### src/rtl/memory_stage_if.sv
// Shared instruction descriptor types and the data-memory bus interface used by
// the memory stage (master) and the data memory (slave).
package memory_stage_pkg;

   typedef enum logic [1:0] {
      MEM_OP_NONE = 2'd0,
      MEM_OP_LW   = 2'd1,
      MEM_OP_SW   = 2'd2,
      MEM_OP_RSVD = 2'd3
   } mem_op_e;

   typedef struct packed {
      logic [4:0] rd;
      logic       reg_we;
      mem_op_e    mem_op;
   } f_dec_t;

   typedef struct packed {
      logic [31:0] pc;
      f_dec_t      f_dec;
   } instr_structure;

endpackage

interface memory_stage_if;
   logic        dmem_req;
   logic        dmem_we;
   logic [31:0] dmem_addr;
   logic [31:0] dmem_wdata;
   logic [31:0] dmem_rdata;
   logic        dmem_ack;

   modport master (
      output dmem_req, dmem_we, dmem_addr, dmem_wdata,
      input  dmem_rdata, dmem_ack
   );

   modport slave (
      input  dmem_req, dmem_we, dmem_addr, dmem_wdata,
      output dmem_rdata, dmem_ack
   );
endinterface

### src/rtl/memory_stage.sv
// Pipeline memory stage: passes ALU results through in one cycle and runs LW/SW
// accesses on the data-memory bus with misalignment and ack-timeout detection.
module memory_stage
   import memory_stage_pkg::*;
#(
   parameter int ACK_TIMEOUT = 16,
   parameter int CNT_W       = 5
) (
   input  logic                  clk,
   input  logic                  rst_n,
   input  logic                  done_in,
   input  instr_structure        ex_iCont,
   input  logic [31:0]           ex_result,
   input  logic [31:0]           ex_storeData,
   output logic                  stall_out,
   memory_stage_if.master        dmem,
   output logic [31:0]           lData,
   output logic [31:0]           result_fromALU,
   output instr_structure        wb_iCont,
   output logic                  done_out,
   output logic                  misalign_err,
   output logic                  bus_err
);

   typedef enum logic {IDLE, ACCESS} state_e;

   localparam logic [CNT_W-1:0] CNT_LAST = CNT_W'(ACK_TIMEOUT - 1);

   state_e           state_q, state_d;
   logic [CNT_W-1:0] cnt_q, cnt_d;
   logic [31:0]      addr_q, addr_d;
   logic [31:0]      wdata_q, wdata_d;
   logic             we_q, we_d;
   logic [31:0]      lData_q, lData_d;
   logic [31:0]      result_q, result_d;
   instr_structure   pend_q, pend_d;
   instr_structure   wb_q, wb_d;
   logic             done_q, done_d;
   logic             mis_q, mis_d;
   logic             berr_q, berr_d;
   logic             isMem;

   assign isMem = (ex_iCont.f_dec.mem_op == MEM_OP_LW) || (ex_iCont.f_dec.mem_op == MEM_OP_SW);

   always_ff @(posedge clk or negedge rst_n) begin
      if (!rst_n) begin
         state_q  <= IDLE;
         cnt_q    <= '0;
         addr_q   <= '0;
         wdata_q  <= '0;
         we_q     <= 1'b0;
         lData_q  <= '0;
         result_q <= '0;
         pend_q   <= '0;
         wb_q     <= '0;
         done_q   <= 1'b0;
         mis_q    <= 1'b0;
         berr_q   <= 1'b0;
      end else begin
         state_q  <= state_d;
         cnt_q    <= cnt_d;
         addr_q   <= addr_d;
         wdata_q  <= wdata_d;
         we_q     <= we_d;
         lData_q  <= lData_d;
         result_q <= result_d;
         pend_q   <= pend_d;
         wb_q     <= wb_d;
         done_q   <= done_d;
         mis_q    <= mis_d;
         berr_q   <= berr_d;
      end
   end

   // A memory instruction is parked in pend_q and only reaches the writeback
   // outputs on ack, so those outputs change exactly when done_out pulses.
   always_comb begin
      state_d  = state_q;
      cnt_d    = cnt_q;
      addr_d   = addr_q;
      wdata_d  = wdata_q;
      we_d     = we_q;
      lData_d  = lData_q;
      result_d = result_q;
      pend_d   = pend_q;
      wb_d     = wb_q;
      done_d   = 1'b0;
      mis_d    = 1'b0;
      berr_d   = 1'b0;
      case (state_q)
         IDLE: begin
            if (done_in) begin
               if (!isMem) begin
                  wb_d     = ex_iCont;
                  result_d = ex_result;
                  done_d   = 1'b1;
               end else if (ex_result[1:0] != 2'b00) begin
                  mis_d = 1'b1;
               end else begin
                  pend_d  = ex_iCont;
                  addr_d  = ex_result;
                  we_d    = (ex_iCont.f_dec.mem_op == MEM_OP_SW);
                  wdata_d = ex_storeData;
                  cnt_d   = '0;
                  state_d = ACCESS;
               end
            end
         end
         ACCESS: begin
            // Ack wins over the timeout when both land in the last cycle.
            if (dmem.dmem_ack) begin
               state_d  = IDLE;
               done_d   = 1'b1;
               wb_d     = pend_q;
               result_d = addr_q;
               if (!we_q) begin
                  lData_d = dmem.dmem_rdata;
               end
            end else if (cnt_q == CNT_LAST) begin
               state_d = IDLE;
               berr_d  = 1'b1;
            end else begin
               cnt_d = cnt_q + 1'b1;
            end
         end
         default: state_d = IDLE;
      endcase
   end

   assign stall_out       = (state_q == ACCESS);
   assign dmem.dmem_req   = (state_q == ACCESS);
   assign dmem.dmem_we    = we_q;
   assign dmem.dmem_addr  = addr_q;
   assign dmem.dmem_wdata = wdata_q;
   assign lData           = lData_q;
   assign result_fromALU  = result_q;
   assign wb_iCont        = wb_q;
   assign done_out        = done_q;
   assign misalign_err    = mis_q;
   assign bus_err         = berr_q;

endmodule

### src/flat_wrapper.sv
// flat-port wrapper written by rule: the top's interface ports become plain ports
module memory_stage_flat import memory_stage_pkg::*;
#(
   parameter int ACK_TIMEOUT = 16,
   parameter int CNT_W       = 5
)
  (clk, rst_n, done_in, ex_iCont, ex_result, ex_storeData, stall_out, lData, result_fromALU, wb_iCont, done_out, misalign_err, bus_err, dmem_dmem_req, dmem_dmem_we, dmem_dmem_addr, dmem_dmem_wdata, dmem_dmem_rdata, dmem_dmem_ack);
  memory_stage_if dmem_i ();
  input  logic clk;
  input  logic rst_n;
  input  logic done_in;
  input  instr_structure ex_iCont;
  input  logic [31:0] ex_result;
  input  logic [31:0] ex_storeData;
  output logic stall_out;
  output logic [31:0] lData;
  output logic [31:0] result_fromALU;
  output instr_structure wb_iCont;
  output logic done_out;
  output logic misalign_err;
  output logic bus_err;
  output wire logic [$bits(dmem_i.dmem_req)-1:0] dmem_dmem_req;
  output wire logic [$bits(dmem_i.dmem_we)-1:0] dmem_dmem_we;
  output wire logic [$bits(dmem_i.dmem_addr)-1:0] dmem_dmem_addr;
  output wire logic [$bits(dmem_i.dmem_wdata)-1:0] dmem_dmem_wdata;
  input wire logic [$bits(dmem_i.dmem_rdata)-1:0] dmem_dmem_rdata;
  input wire logic [$bits(dmem_i.dmem_ack)-1:0] dmem_dmem_ack;
  assign dmem_dmem_req = dmem_i.dmem_req;
  assign dmem_dmem_we = dmem_i.dmem_we;
  assign dmem_dmem_addr = dmem_i.dmem_addr;
  assign dmem_dmem_wdata = dmem_i.dmem_wdata;
  assign dmem_i.dmem_rdata = dmem_dmem_rdata;
  assign dmem_i.dmem_ack = dmem_dmem_ack;
  memory_stage #(.ACK_TIMEOUT(ACK_TIMEOUT), .CNT_W(CNT_W)) u_core (.clk(clk), .rst_n(rst_n), .done_in(done_in), .ex_iCont(ex_iCont), .ex_result(ex_result), .ex_storeData(ex_storeData), .stall_out(stall_out), .dmem(dmem_i), .lData(lData), .result_fromALU(result_fromALU), .wb_iCont(wb_iCont), .done_out(done_out), .misalign_err(misalign_err), .bus_err(bus_err));
endmodule
### config.mk
export PLATFORM = asap7
export DESIGN_NAME = memory_stage_flat
export DESIGN_NICKNAME = d
export VERILOG_FILES = /design/src/rtl/memory_stage_if.sv /design/src/rtl/memory_stage.sv /design/src/flat_wrapper.sv
export SDC_FILE = /design/constraint.sdc
export NUM_CORES = 1
export LEC_CHECK = 0
export BUFFER_PORTS_ARGS = -buffer_cell BUFx2_ASAP7_75t_R
export CAP_MARGIN = 20
export CORE_UTILIZATION = 54
export CORNER = TC
export CTS_CLUSTER_SIZE = 14
export DETAILED_ROUTE_END_ITERATION = 7
export HOLD_SLACK_MARGIN = 3.0
export PLACE_DENSITY = 0.82
export RECOVER_POWER = 50
export SLEW_MARGIN = 15
export SYNTH_ARGS = -nofsm -noshare
export SYNTH_HDL_FRONTEND = slang
export SYNTH_SLANG_ARGS = --single-unit
export TNS_END_PERCENT = 30
### constraint.sdc
# times in ps, capacitances in fF
create_clock -name clk -period 285 [get_ports clk]
set_clock_uncertainty 10 [all_clocks]
set_input_delay 57 -clock clk [delete_from_list [all_inputs] [get_ports clk]]
set_output_delay 57 -clock clk [all_outputs]
set_load 2 [all_outputs]
==> results of run 1 <==
-- stage by stage --
step	instance area, sq um	TNS [ps]
final	210	0
after global routing	210	-79.0
after CTS	206	-2.39
after detailed placement	180	0
after global placement	180	0
after floorplan	156	0
-- layer usage --
metal | vias up | GRT usage | part of all wire
M7 | - | 0 | 0
M6 | 0 | 0 | 0
M5 | 2 | 0.0318 | 0.045
M4 | 203 | 0.0583 | 0.16
M3 | 1170 | 0.273 | 0.51
M2 | 6659 | 0.284 | 0.28
M1 | 4507 | - | -
-- critical path: cells and delay by family, from the launching register on --
kind | cells | cell delay (ps)
flops | 1 | 63
compound gates | 1 | 18
simple gates | 3 | 86
buf+inv | 3 | 77
-- state kept, by name (all words and copies together) (netlist names) --
name                    cells
u_core.result_fromALU      32
u_core.wb_iCont            40
u_core.done_out             1
u_core.cnt_q                5
u_core.dmem.dmem_req        1
u_core.dmem.dmem_we         1
u_core.pend_q              40
u_core.lData               32
u_core.dmem.dmem_wdata     32
u_core.misalign_err         1
u_core.dmem.dmem_addr      32
u_core.bus_err              1
-- area by class of cell --
class | count | area, sq um
Inverter | 182 | 8.02
Clock inverter | 2 | 0.175
Fill cell | 1073 | 56.2
Multi-Input combinational cell | 515 | 51.1
Clock buffer | 43 | 6.42
Timing Repair Buffer | 638 | 48.3
Sequential cell | 218 | 82.6
Tap cell | 120 | 3.50
Tie cell | 218 | 9.54
-- power by group --
group          switching, mW  internal [mW]
logic                  0.591          0.576
clock network          0.319          0.420
registers              0.202           1.20
-- cell usage in the layout (no fill, tap or decap), drive strengths merged --
cell type,n
OA21,5
OR3,3
AOI21,72
OR5,1
BUF,681
XNOR2,1
NAND3,1
OA211,73
AND2,66
NAND2,75
OR4,1
OR2,1
INV,184
TIEHI,218
AND3,2
DFFASRHQN,218
NOR2,71
AO21,135
OA31,1
AOI22,1
XOR2,1
OAI21,3
OAI22,2
-- cell families (layout without fill, tap and decap cells) --
logic type             Yosys count  after routing  synth area share
AND/OR/NAND/NOR                221            221             0.134
XOR/XNOR                         2              2           0.00230
buffers and inverters          245            865            0.0900
flip-flops                     218            218             0.566
AO/OA/AOI/OAI                  292            292             0.208
other                            1            218          0.000299
-- worst paths after layout --
| kind | to | from | cells after the start | slack (ps) |
|---|---|---|---|---|
| setup / recovery | u_core.dmem.dmem_wdata[4]$_DFFE_PN0P_ | u_core.dmem.dmem_req$_DFF_PN0_ | 7 | 0.9 |
| hold / removal | u_core.dmem.dmem_addr[20]$_DFFE_PN0P_ | ex_result[20] | 4 | 8 |
| setup reg to reg | u_core.dmem.dmem_wdata[4]$_DFFE_PN0P_ | u_core.dmem.dmem_req$_DFF_PN0_ | 7 | 0.9 |
| hold reg to reg | u_core.pend_q[1]$_DFFE_PN0P_ | u_core.pend_q[1]$_DFFE_PN0P_ | 1 | 47 |
| max in group asynchronous | u_core.dmem.dmem_addr[9]$_DFFE_PN0P_ | rst_n | 5 | 129 |
| min in group asynchronous | u_core.result_fromALU[6]$_DFFE_PN0P_ | rst_n | 5 | 39 |
-- repair_timing --
action | 4_1_cts | 5_1_grt
pin swaps | 0 | 5
setup buffers | 3 | 0
endpoints found under the setup margin | 2 | 102
resized for setup | 4 | 24
hold buffers | 253 | 43
endpoints found under the hold margin | 256 | 57
==> key figures, run 1 <==
Status
  – Status: finished, final reports clean

Cells and area
  – Share of cells above drive strength 1: 0.468
  – Layout area overhead: 43.6%
  – Final Util: 0.789
  – Final std cells w/o fill: 1,936
  – Layout net count: 1,940
  – Antenna Cells: 0

Clock network
  – Total CTS buffers: 27
  – CTS sink cnt: 218
  – Clock transition at the registers of the reported paths: 15 ps
  – Clk Tree Root Cell: BUFx4
  – Clock latency on the worst-skew pair: 97 ps
  – H-tree levels: 1
  – CTS max path bufs: 3
  – CTS tree: done

Drt
  – Final ANT Viol Nets: 0
  – Drt first pass iters: 4
  – Vias per cell: 6.48
  – M4 WL post-DR: 647 um
  – Wire per inst: 2.09 um
  – M2 wire length: 1.14 mm
  – Post-route DRC violation count: 0
  – First DRT Iteration DRCs: 308
  – Drt total wl: 4.05 mm
  – Vias: 12,500
  – M3 routed WL: 2.08 mm

Timing
  – Max Fclk: 3520 MHz
  – Period utilization: 0.997
  – Worst hold slack: 7.73 ps
  – PnR worst setup slack: 0.924 ps
  – Crit path time final: 284 ps
  – Final hold viol count: 0
  – Unrepaired setup endpoints after global routing: true
  – Max Slew Vio Count: 0
  – Worst-margin pin slew: 232 ps
  – # setup viols final: 0
  – Worst rel slew slack: 0.275

Global route
  – GRT Total Usage: 0.131
  – Largest net degree at the start of global routing: 78
  – First-pass GRT wire length: 5.91 mm
  – Grt total ovfl: 0
  – Vias in the first global route: 11,500

Run
  – Max Cap Viol: 0

Setup path
  – Worst Path Arrival: 352 ps
  – Classification of the worst setup path: reg2reg
  – CP max stage delay: 63 ps
  – Worst-path maximum fanout: 31
  – CP required: 353 ps
  – Crit. End Element: register
  – Worst-path cell chain: BUFx3 -> AND2x4 -> BUFx3 -> AND3x4 -> BUFx10 -> AND2x2 -> AO21x1
  – CP most frequent cell: BUFx3
  – Setup crit start kind: register
  – Slowest CP cell: DFFASRHQNx1

Placement
  – Hpwl dp: 2.34 mm
  – Placed Cells: 1,592
  – Placer congestion estimate: 0.555
  – Pre-CTS WS: 4.44 ps
  – PortBufs: 313

Yosys
  – Count leader, synth: DFFASRHQNx1
  – Post-synth top flop: DFFASRHQNx1
  – Post-Synthesis Cells: 979
  – Asr flop ratio synth: 1.00
  – Seq cells post-synth: 218
  – Share of the synthesized area in the top cell type: 0.566
  – Seq/Total Area, Yosys: 0.566
  – Synth area leader: DFFASRHQNx1
  – Synthesized area: 146 sq um
  – Syn avg cell area: 0.149 sq um
  – Ys Warns: 1
  – Yosys cell types: 30
  – Post-synth top cells: 218 x DFFASRHQNx1, 180 x INVx1, 128 x AO21x1, 75 x NAND2x1, 73 x OA211x2
  – Synth area leaders: DFFASRHQNx1 57%, AO21x1 7.7%, OA211x2 5.8%

Power and ir drop
  – Power per cell area: 15,800 mW/mm^2
  – Leakage: 149 nW
  – Peak supply drop: 10,200 uV
  – Tot Pwr: 3.31 mW

Die
  – Horiz. Die Dim: 18.4 um
  – Initial core utilization: 0.549
  – Die Height: 18.4 um
  – Num ports: 314
  – Die area: 340 sq um
  – # rows: 60
  – Core Area: 266 sq um

Hold path
  – Hold crit path type: in2reg
(Power assumes the default switching activity.)
==> run 2, diff against run 1 <==
--- a/config.mk
+++ b/config.mk
@@ -12,7 +12,7 @@
 export CTS_CLUSTER_SIZE = 14
 export DETAILED_ROUTE_END_ITERATION = 7
 export HOLD_SLACK_MARGIN = 3.0
-export PLACE_DENSITY = 0.82
+export PLACE_DENSITY = 0.91
 export RECOVER_POWER = 50
 export SLEW_MARGIN = 15
 export SYNTH_ARGS = -nofsm -noshare
==> key figures, run 2 (synthesis results as in run 1) <==
Cells and area
  – Layout net count: 1,959 (was 1,940)
  – Share of cells above drive strength 1: 0.470 (was 0.468)
  – Antenna Cells: 0 (unchanged)
  – Commonest cells after routing, fill and taps aside: 634 x BUFx2, 218 x DFFASRHQNx1, 218 x TIEHIx1 (was 622 x BUFx2, 218 x DFFASRHQNx1, 218 x TIEHIx1)
  – Commonest non-fill, non-tap cell in the layout: BUFx2 (unchanged)
  – Fillers: 954 (was 1,073)
  – Final std cells w/o fill: 1,959 (was 1,936)
  – Layout area overhead: 46.0% (was 43.6%)
  – Final Util: 0.802 (was 0.789)

Drt
  – Drt total wl: 4.43 mm (was 4.05 mm)
  – First DRT Iteration DRCs: 339 (was 308)
  – M3 routed WL: 2.35 mm (was 2.08 mm)
  – Post-route DRC violation count: 0 (unchanged)
  – Vias: 12,900 (was 12,500)
  – Final ANT Viol Nets: 0 (unchanged)
  – Wire per inst: 2.26 um (was 2.09 um)
  – M2 wire length: 1.16 mm (was 1.14 mm)
  – Vias per cell: 6.60 (was 6.48)
  – Drt first pass iters: 4 (unchanged)
  – M4 WL post-DR: 715 um (was 647 um)

Setup path
  – Crit. End Element: register (unchanged)
  – Worst Path Arrival: 408 ps (was 352 ps)
  – Classification of the worst setup path: reg2reg (unchanged)
  – Worst setup endpoint: u_core.cnt_q[3]$_DFFE_PN0P_ (was u_core.dmem.dmem_wdata[4]$_DFFE_PN0P_)
  – Worst R2R End: u_core.cnt_q[3]$_DFFE_PN0P_ (was u_core.dmem.dmem_wdata[4]$_DFFE_PN0P_)
  – Reg2reg setup slack: -66 ps (was 0.9 ps)
  – Reg2reg start: u_core.dmem.dmem_req$_DFF_PN0_ (unchanged)
  – CP required: 342 ps (was 353 ps)
  – Reg2Reg Depth: 6 (was 7)
  – Worst-path maximum fanout: 95 (was 31)
  – Origin of the worst setup path: u_core.dmem.dmem_req$_DFF_PN0_ (unchanged)
  – Setup crit start kind: register (unchanged)

Global route
  – Largest net degree at the start of global routing: 96 (was 78)
  – GRT Total Usage: 0.145 (was 0.131)
  – First-pass GRT wire length: 6.43 mm (was 5.91 mm)
  – Grt total ovfl: 0 (unchanged)
  – Vias in the first global route: 12,200 (was 11,500)

Clock network
  – H-tree levels: 1 (unchanged)
  – CTS max path bufs: 3 (unchanged)
  – Clk Tree Root Cell: BUFx4 (unchanged)
  – CTS sink cnt: 218 (unchanged)
  – Clock transition at the registers of the reported paths: 17 ps (was 15 ps)
  – Clock latency on the worst-skew pair: 97 ps (about the same)
  – Total CTS buffers: 26 (was 27)
  – CTS tree: done (unchanged)

Die
  – Horiz. Die Dim: 18.4 um (unchanged)
  – # rows: 60 (unchanged)
  – Initial core utilization: 0.549 (unchanged)
  – Num ports: 314 (unchanged)
  – Die Height: 18.4 um (unchanged)
  – Core Area: 266 sq um (unchanged)
  – Die area: 340 sq um (unchanged)

Timing
  – Period utilization: 1.23 (was 0.997)
  – Worst-margin pin slew: 340 ps (was 232 ps)
  – Max Slew Vio Count: 55 (was 0)
  – PnR worst setup slack: -65.9 ps (was 0.924 ps)
  – # setup viols final: 58 (was 0)
  – Unrepaired setup endpoints after global routing: true (unchanged)
  – Final hold viol count: 0 (unchanged)
  – Crit path time final: 351 ps (was 284 ps)
  – Worst hold slack: 6.90 ps (was 7.73 ps)
  – Max Fclk: 2850 MHz (was 3520 MHz)
  – Worst rel slew slack: -0.0623 (was 0.275)

Power and ir drop
  – Sequential power share: 0.413 (was 0.424)
  – Leakage: 156 nW (was 149 nW)
  – Power per cell area: 16,000 mW/mm^2 (was 15,800 mW/mm^2)
  – Peak supply drop: 10,200 uV (about the same)
  – Pint: 2.26 mW (was 2.20 mW)
  – Net Switching: 1.15 mW (was 1.11 mW)
  – Tot Pwr: 3.41 mW (was 3.31 mW)
  – Net Sw Frac: 0.338 (was 0.336)
  – Clock network power share: 0.226 (was 0.223)
  – Comb power frac: 0.362 (was 0.353)

Run
  – Max Cap Viol: 0 (unchanged)

Placement
  – Placed Cells: 1,588 (was 1,592)
  – Placer congestion estimate: 0.563 (was 0.555)
  – PortBufs: 313 (unchanged)
  – Hpwl dp: 2.39 mm (was 2.34 mm)

Status
  – Failing checks: slew limit, setup timing
  – Status: finished with violations (was finished, final reports clean)

Hold path
  – Hold crit path type: in2reg (unchanged)
  – Worst hold start: ex_result[16] (was ex_result[20])
==> run 2: worst min path at each step <==
stage / depth (start not counted) / end
floorplan: 0 / u_core.bus_err$_DFF_PN0_
global placement: 1 / u_core.pend_q[1]$_DFFE_PN0P_
detailed placement: 1 / u_core.wb_iCont[20]$_DFFE_PN0P_
CTS: 4 / u_core.pend_q[19]$_DFFE_PN0P_
global route: 4 / u_core.pend_q[15]$_DFFE_PN0P_
finish: 5 / u_core.result_fromALU[16]$_DFFE_PN0P_
==> run 2: critical path, stage by stage, from the launching register on <==
cell,delay (ps)
DFFASRHQNx1,64
BUFx3,28
BUFx24,30
NOR2x2,35
OA31x2,39
OR2x2,34
OAI22x1,15
==> run 2: final cells by class <==
cell class,instances,area [sq um],share of cell area
Sequential cell,218,82.6,0.387
Timing Repair Buffer,657,52.1,0.244
Clock buffer,47,6.84,0.0321
Multi-Input combinational cell,515,50.4,0.236
Tie cell,218,9.54,0.0447
Tap cell,120,3.50,0.0164
Inverter,182,8.02,0.0376
Timing Repair inverter,1,0.102,0.000479
Clock inverter,1,0.0875,0.000410
==> run 2: power groups by stage <==
stage                     Clock, mW  Sequential (mW)  Combinational (mW)
after floorplan                   0             1.38               0.669
after global placement            0             1.40                1.02
after detailed placement          0             1.41                1.04
after CTS                     0.762             1.39                1.16
after global routing          0.799             1.42                1.28
final                         0.770             1.41                1.23
==> run 2: repair_timing <==
| action | 4_1_cts | 5_1_grt |
|---|---|---|
| hold endpoints to repair | 425 | 30 |
| cloned | 3 | 4 |
| hold buffers | 281 | 27 |
| endpoints found under the setup margin | 6 | 173 |
| setup buffers | 5 | 6 |
| gates resized for setup | 16 | 36 |
| pin swaps | 3 | 9 |
==> run 2: per-layer routing <==
metal,track usage,vias to the layer above
M7,0,-
M6,0,0
M5,0.0398,2
M4,0.0557,227
M3,0.318,1354
M2,0.300,6788
M1,-,4550
==> run 2: metrics by stage <==
step	worst slack, ps	setup TNS [ps]	area [sq um]
global route	-17.3	-725	213
CTS	-4.69	-40.1	209
floorplan	21.0	0	156
finish	-65.9	-558	213
detailed placement	1.57	0	180
global placement	1.48	0	180
==> run 3, diff against run 2 <==
--- a/config.mk
+++ b/config.mk
@@ -12,7 +12,7 @@
 export CTS_CLUSTER_SIZE = 14
 export DETAILED_ROUTE_END_ITERATION = 7
 export HOLD_SLACK_MARGIN = 3.0
-export PLACE_DENSITY = 0.91
+export PLACE_DENSITY = 0.85
 export RECOVER_POWER = 50
 export SLEW_MARGIN = 15
 export SYNTH_ARGS = -nofsm -noshare
==> key figures, run 3 (synthesis results as in run 1) <==
Cells and area
  – Final std cells w/o fill: 1,926 (was 1,959)
  – Layout area overhead: 42.1% (was 46.0%)
  – Layout net count: 1,936 (was 1,959)
  – Final Util: 0.781 (was 0.802)
  – Commonest cells after routing, fill and taps aside: 618 x BUFx2, 218 x DFFASRHQNx1, 218 x TIEHIx1 (was 634 x BUFx2, 218 x DFFASRHQNx1, 218 x TIEHIx1)
  – Antenna Cells: 0 (unchanged)
  – Share of cells above drive strength 1: 0.460 (was 0.470)
  – Commonest non-fill, non-tap cell in the layout: BUFx2 (unchanged)

Timing
  – Final hold viol count: 0 (unchanged)
  – Worst rel slew slack: 0.386 (was -0.0623)
  – Crit path time final: 316 ps (was 351 ps)
  – PnR worst setup slack: -30.9 ps (was -65.9 ps)
  – Unrepaired setup endpoints after global routing: true (unchanged)
  – Period utilization: 1.11 (was 1.23)
  – # setup viols final: 16 (was 58)
  – Worst-margin pin slew: 196 ps (was 340 ps)
  – Max Slew Vio Count: 0 (was 55)
  – Max Fclk: 3170 MHz (was 2850 MHz)

Clock network
  – Total CTS buffers: 26 (unchanged)
  – Clock latency on the worst-skew pair: 97 ps (about the same)
  – Clk Tree Root Cell: BUFx4 (unchanged)
  – H-tree levels: 1 (unchanged)
  – Clock transition at the registers of the reported paths: 16 ps (was 17 ps)
  – CTS sink cnt: 218 (unchanged)
  – CTS max path bufs: 3 (unchanged)
  – CTS tree: done (unchanged)

Setup path
  – Worst-path cell chain: BUFx3 -> BUFx24 -> NOR2x2 -> OA31x2 -> OR2x6 -> OAI22x1 (was BUFx3 -> BUFx24 -> NOR2x2 -> OA31x2 -> OR2x2 -> OAI22x1)
  – CP max stage delay: 63 ps (was 64 ps)
  – CP required: 342 ps (about the same)
  – Delay-heaviest family, CP: flip-flops (was simple AND/OR/NAND/NOR gates)
  – Worst Path Arrival: 372 ps (was 408 ps)
  – Worst R2R End: u_core.cnt_q[1]$_DFFE_PN0P_ (was u_core.cnt_q[3]$_DFFE_PN0P_)
  – Slowest CP cell: DFFASRHQNx1 (unchanged)
  – Reg2reg start: u_core.dmem.dmem_req$_DFF_PN0_ (unchanged)
  – Buf/Inv on CP: 2 (unchanged)
  – Classification of the worst setup path: reg2reg (unchanged)
  – Reg2Reg Depth: 6 (unchanged)
  – Crit. End Element: register (unchanged)
  – Reg2reg setup slack: -31 ps (was -66 ps)
  – Worst-path maximum fanout: 107 (was 95)
  – Setup crit start kind: register (unchanged)

Placement
  – Hpwl dp: 2.34 mm (was 2.39 mm)
  – Pre-CTS WS: -9.95 ps (was 1.57 ps)
  – Placer congestion estimate: 0.562 (was 0.563)
  – Placed Cells: 1,592 (was 1,588)
  – PortBufs: 313 (unchanged)

Global route
  – Vias in the first global route: 11,800 (was 12,200)
  – Grt total ovfl: 0 (unchanged)
  – First-pass GRT wire length: 6.01 mm (was 6.43 mm)
  – Largest net degree at the start of global routing: 108 (was 96)
  – GRT Total Usage: 0.134 (was 0.145)

Status
  – Failing checks: setup timing (was slew limit, setup timing)
  – Status: finished with violations (unchanged)

Drt
  – Vias: 12,700 (was 12,900)
  – Post-route DRC violation count: 0 (unchanged)
  – Drt total wl: 4.10 mm (was 4.43 mm)
  – Wire per inst: 2.13 um (was 2.26 um)
  – Final ANT Viol Nets: 0 (unchanged)
  – Drt first pass iters: 4 (unchanged)
  – First DRT Iteration DRCs: 321 (was 339)
  – Vias per cell: 6.61 (was 6.60)

Hold path
  – Hold path endpoint: u_core.pend_q[39]$_DFFE_PN0P_ (was u_core.result_fromALU[16]$_DFFE_PN0P_)
  – Hold crit path type: in2reg (unchanged)
  – Worst hold start: ex_iCont[39] (was ex_result[16])
  – Hold-critical path depth: 4 (was 5)

Power and ir drop
  – Power per cell area: 15,400 mW/mm^2 (was 16,000 mW/mm^2)
  – Leakage: 146 nW (was 156 nW)
  – Peak supply drop: 10,600 uV (was 10,200 uV)
  – Tot Pwr: 3.20 mW (was 3.41 mW)

Run
  – Max Cap Viol: 0 (unchanged)

Die
  – Horiz. Die Dim: 18.4 um (unchanged)
  – Core Area: 266 sq um (unchanged)
  – # rows: 60 (unchanged)
  – Die Height: 18.4 um (unchanged)
  – Num ports: 314 (unchanged)
  – Initial core utilization: 0.549 (unchanged)
  – Die area: 340 sq um (unchanged)
-- run 3: layer usage --
layer | wire length, um | up-vias | GRT usage | part of all wire
M5 | 191 | 0 | 0.0370 | 0.047
M2 | 1150 | 6748 | 0.281 | 0.28
M6 | 0 | 0 | 0 | 0
M3 | 2090 | 1277 | 0.285 | 0.51
M4 | 667 | 208 | 0.0577 | 0.16
M1 | - | 4493 | - | -
M7 | 0 | - | 0 | 0
-- run 3: worst reg2reg max path, stage by stage (launching register included) --
cell         delay (ps)
DFFASRHQNx1          63
BUFx3                28
BUFx24               35
NOR2x2               68
OA31x2               38
OR2x6                31
OAI22x1              13
-- run 3: worst max-delay path by stage --
stage	endpoint	startpoint	slack, ps	cells past startpoint
after detailed placement	u_core.cnt_q[2]$_DFFE_PN0P_	u_core.dmem.dmem_req$_DFF_PN0_	-10	5
after CTS	u_core.result_fromALU[25]$_DFFE_PN0P_	u_core.dmem.dmem_req$_DFF_PN0_	-1	7
final	u_core.cnt_q[1]$_DFFE_PN0P_	u_core.dmem.dmem_req$_DFF_PN0_	-31	6
after global routing	u_core.cnt_q[1]$_DFFE_PN0P_	u_core.dmem.dmem_req$_DFF_PN0_	-35	6
after floorplan	u_core.result_fromALU[0]$_DFFE_PN0P_	u_core.dmem.dmem_req$_DFF_PN0_	21	7
after global placement	u_core.cnt_q[2]$_DFFE_PN0P_	u_core.dmem.dmem_req$_DFF_PN0_	-6	5
-- run 3: repair_timing --
item,CTS,global route
gates resized for setup,4,16
setup buffers,2,3
setup endpoints to repair,8,80
endpoints found under the hold margin,273,40
hold buffers,251,39
cloned,0,2
pin swaps,0,0
-- run 3: per-stage QoR --
stage	hold slack (ps)	instance area [sq um]	TNS, ps
after floorplan	25.8	156	0
after global placement	47.0	180	-15.8
after detailed placement	47.9	180	-32.3
after CTS	3.07	204	-1.42
after global routing	2.74	208	-492
final	7.31	208	-139
-- run 3: where the power goes --
group	switching [mW]	internal (mW)	total, mW	leakage [nW]
Sequential	0.200	1.20	1.40	38.7
Combinational	0.593	0.559	1.15	101
Clock	0.303	0.347	0.650	7.01
Total	1.10	2.11	3.20	146
-- run 3: layout make-up --
type / instances / area [sq um]
Fill cell: 1026 / 58.3
Tie cell: 218 / 9.54
Timing Repair Buffer: 635 / 48.1
Tap cell: 120 / 3.50
Inverter: 182 / 8.02
Sequential cell: 218 / 82.6
Clock buffer: 38 / 5.41
Multi-Input combinational cell: 515 / 50.4
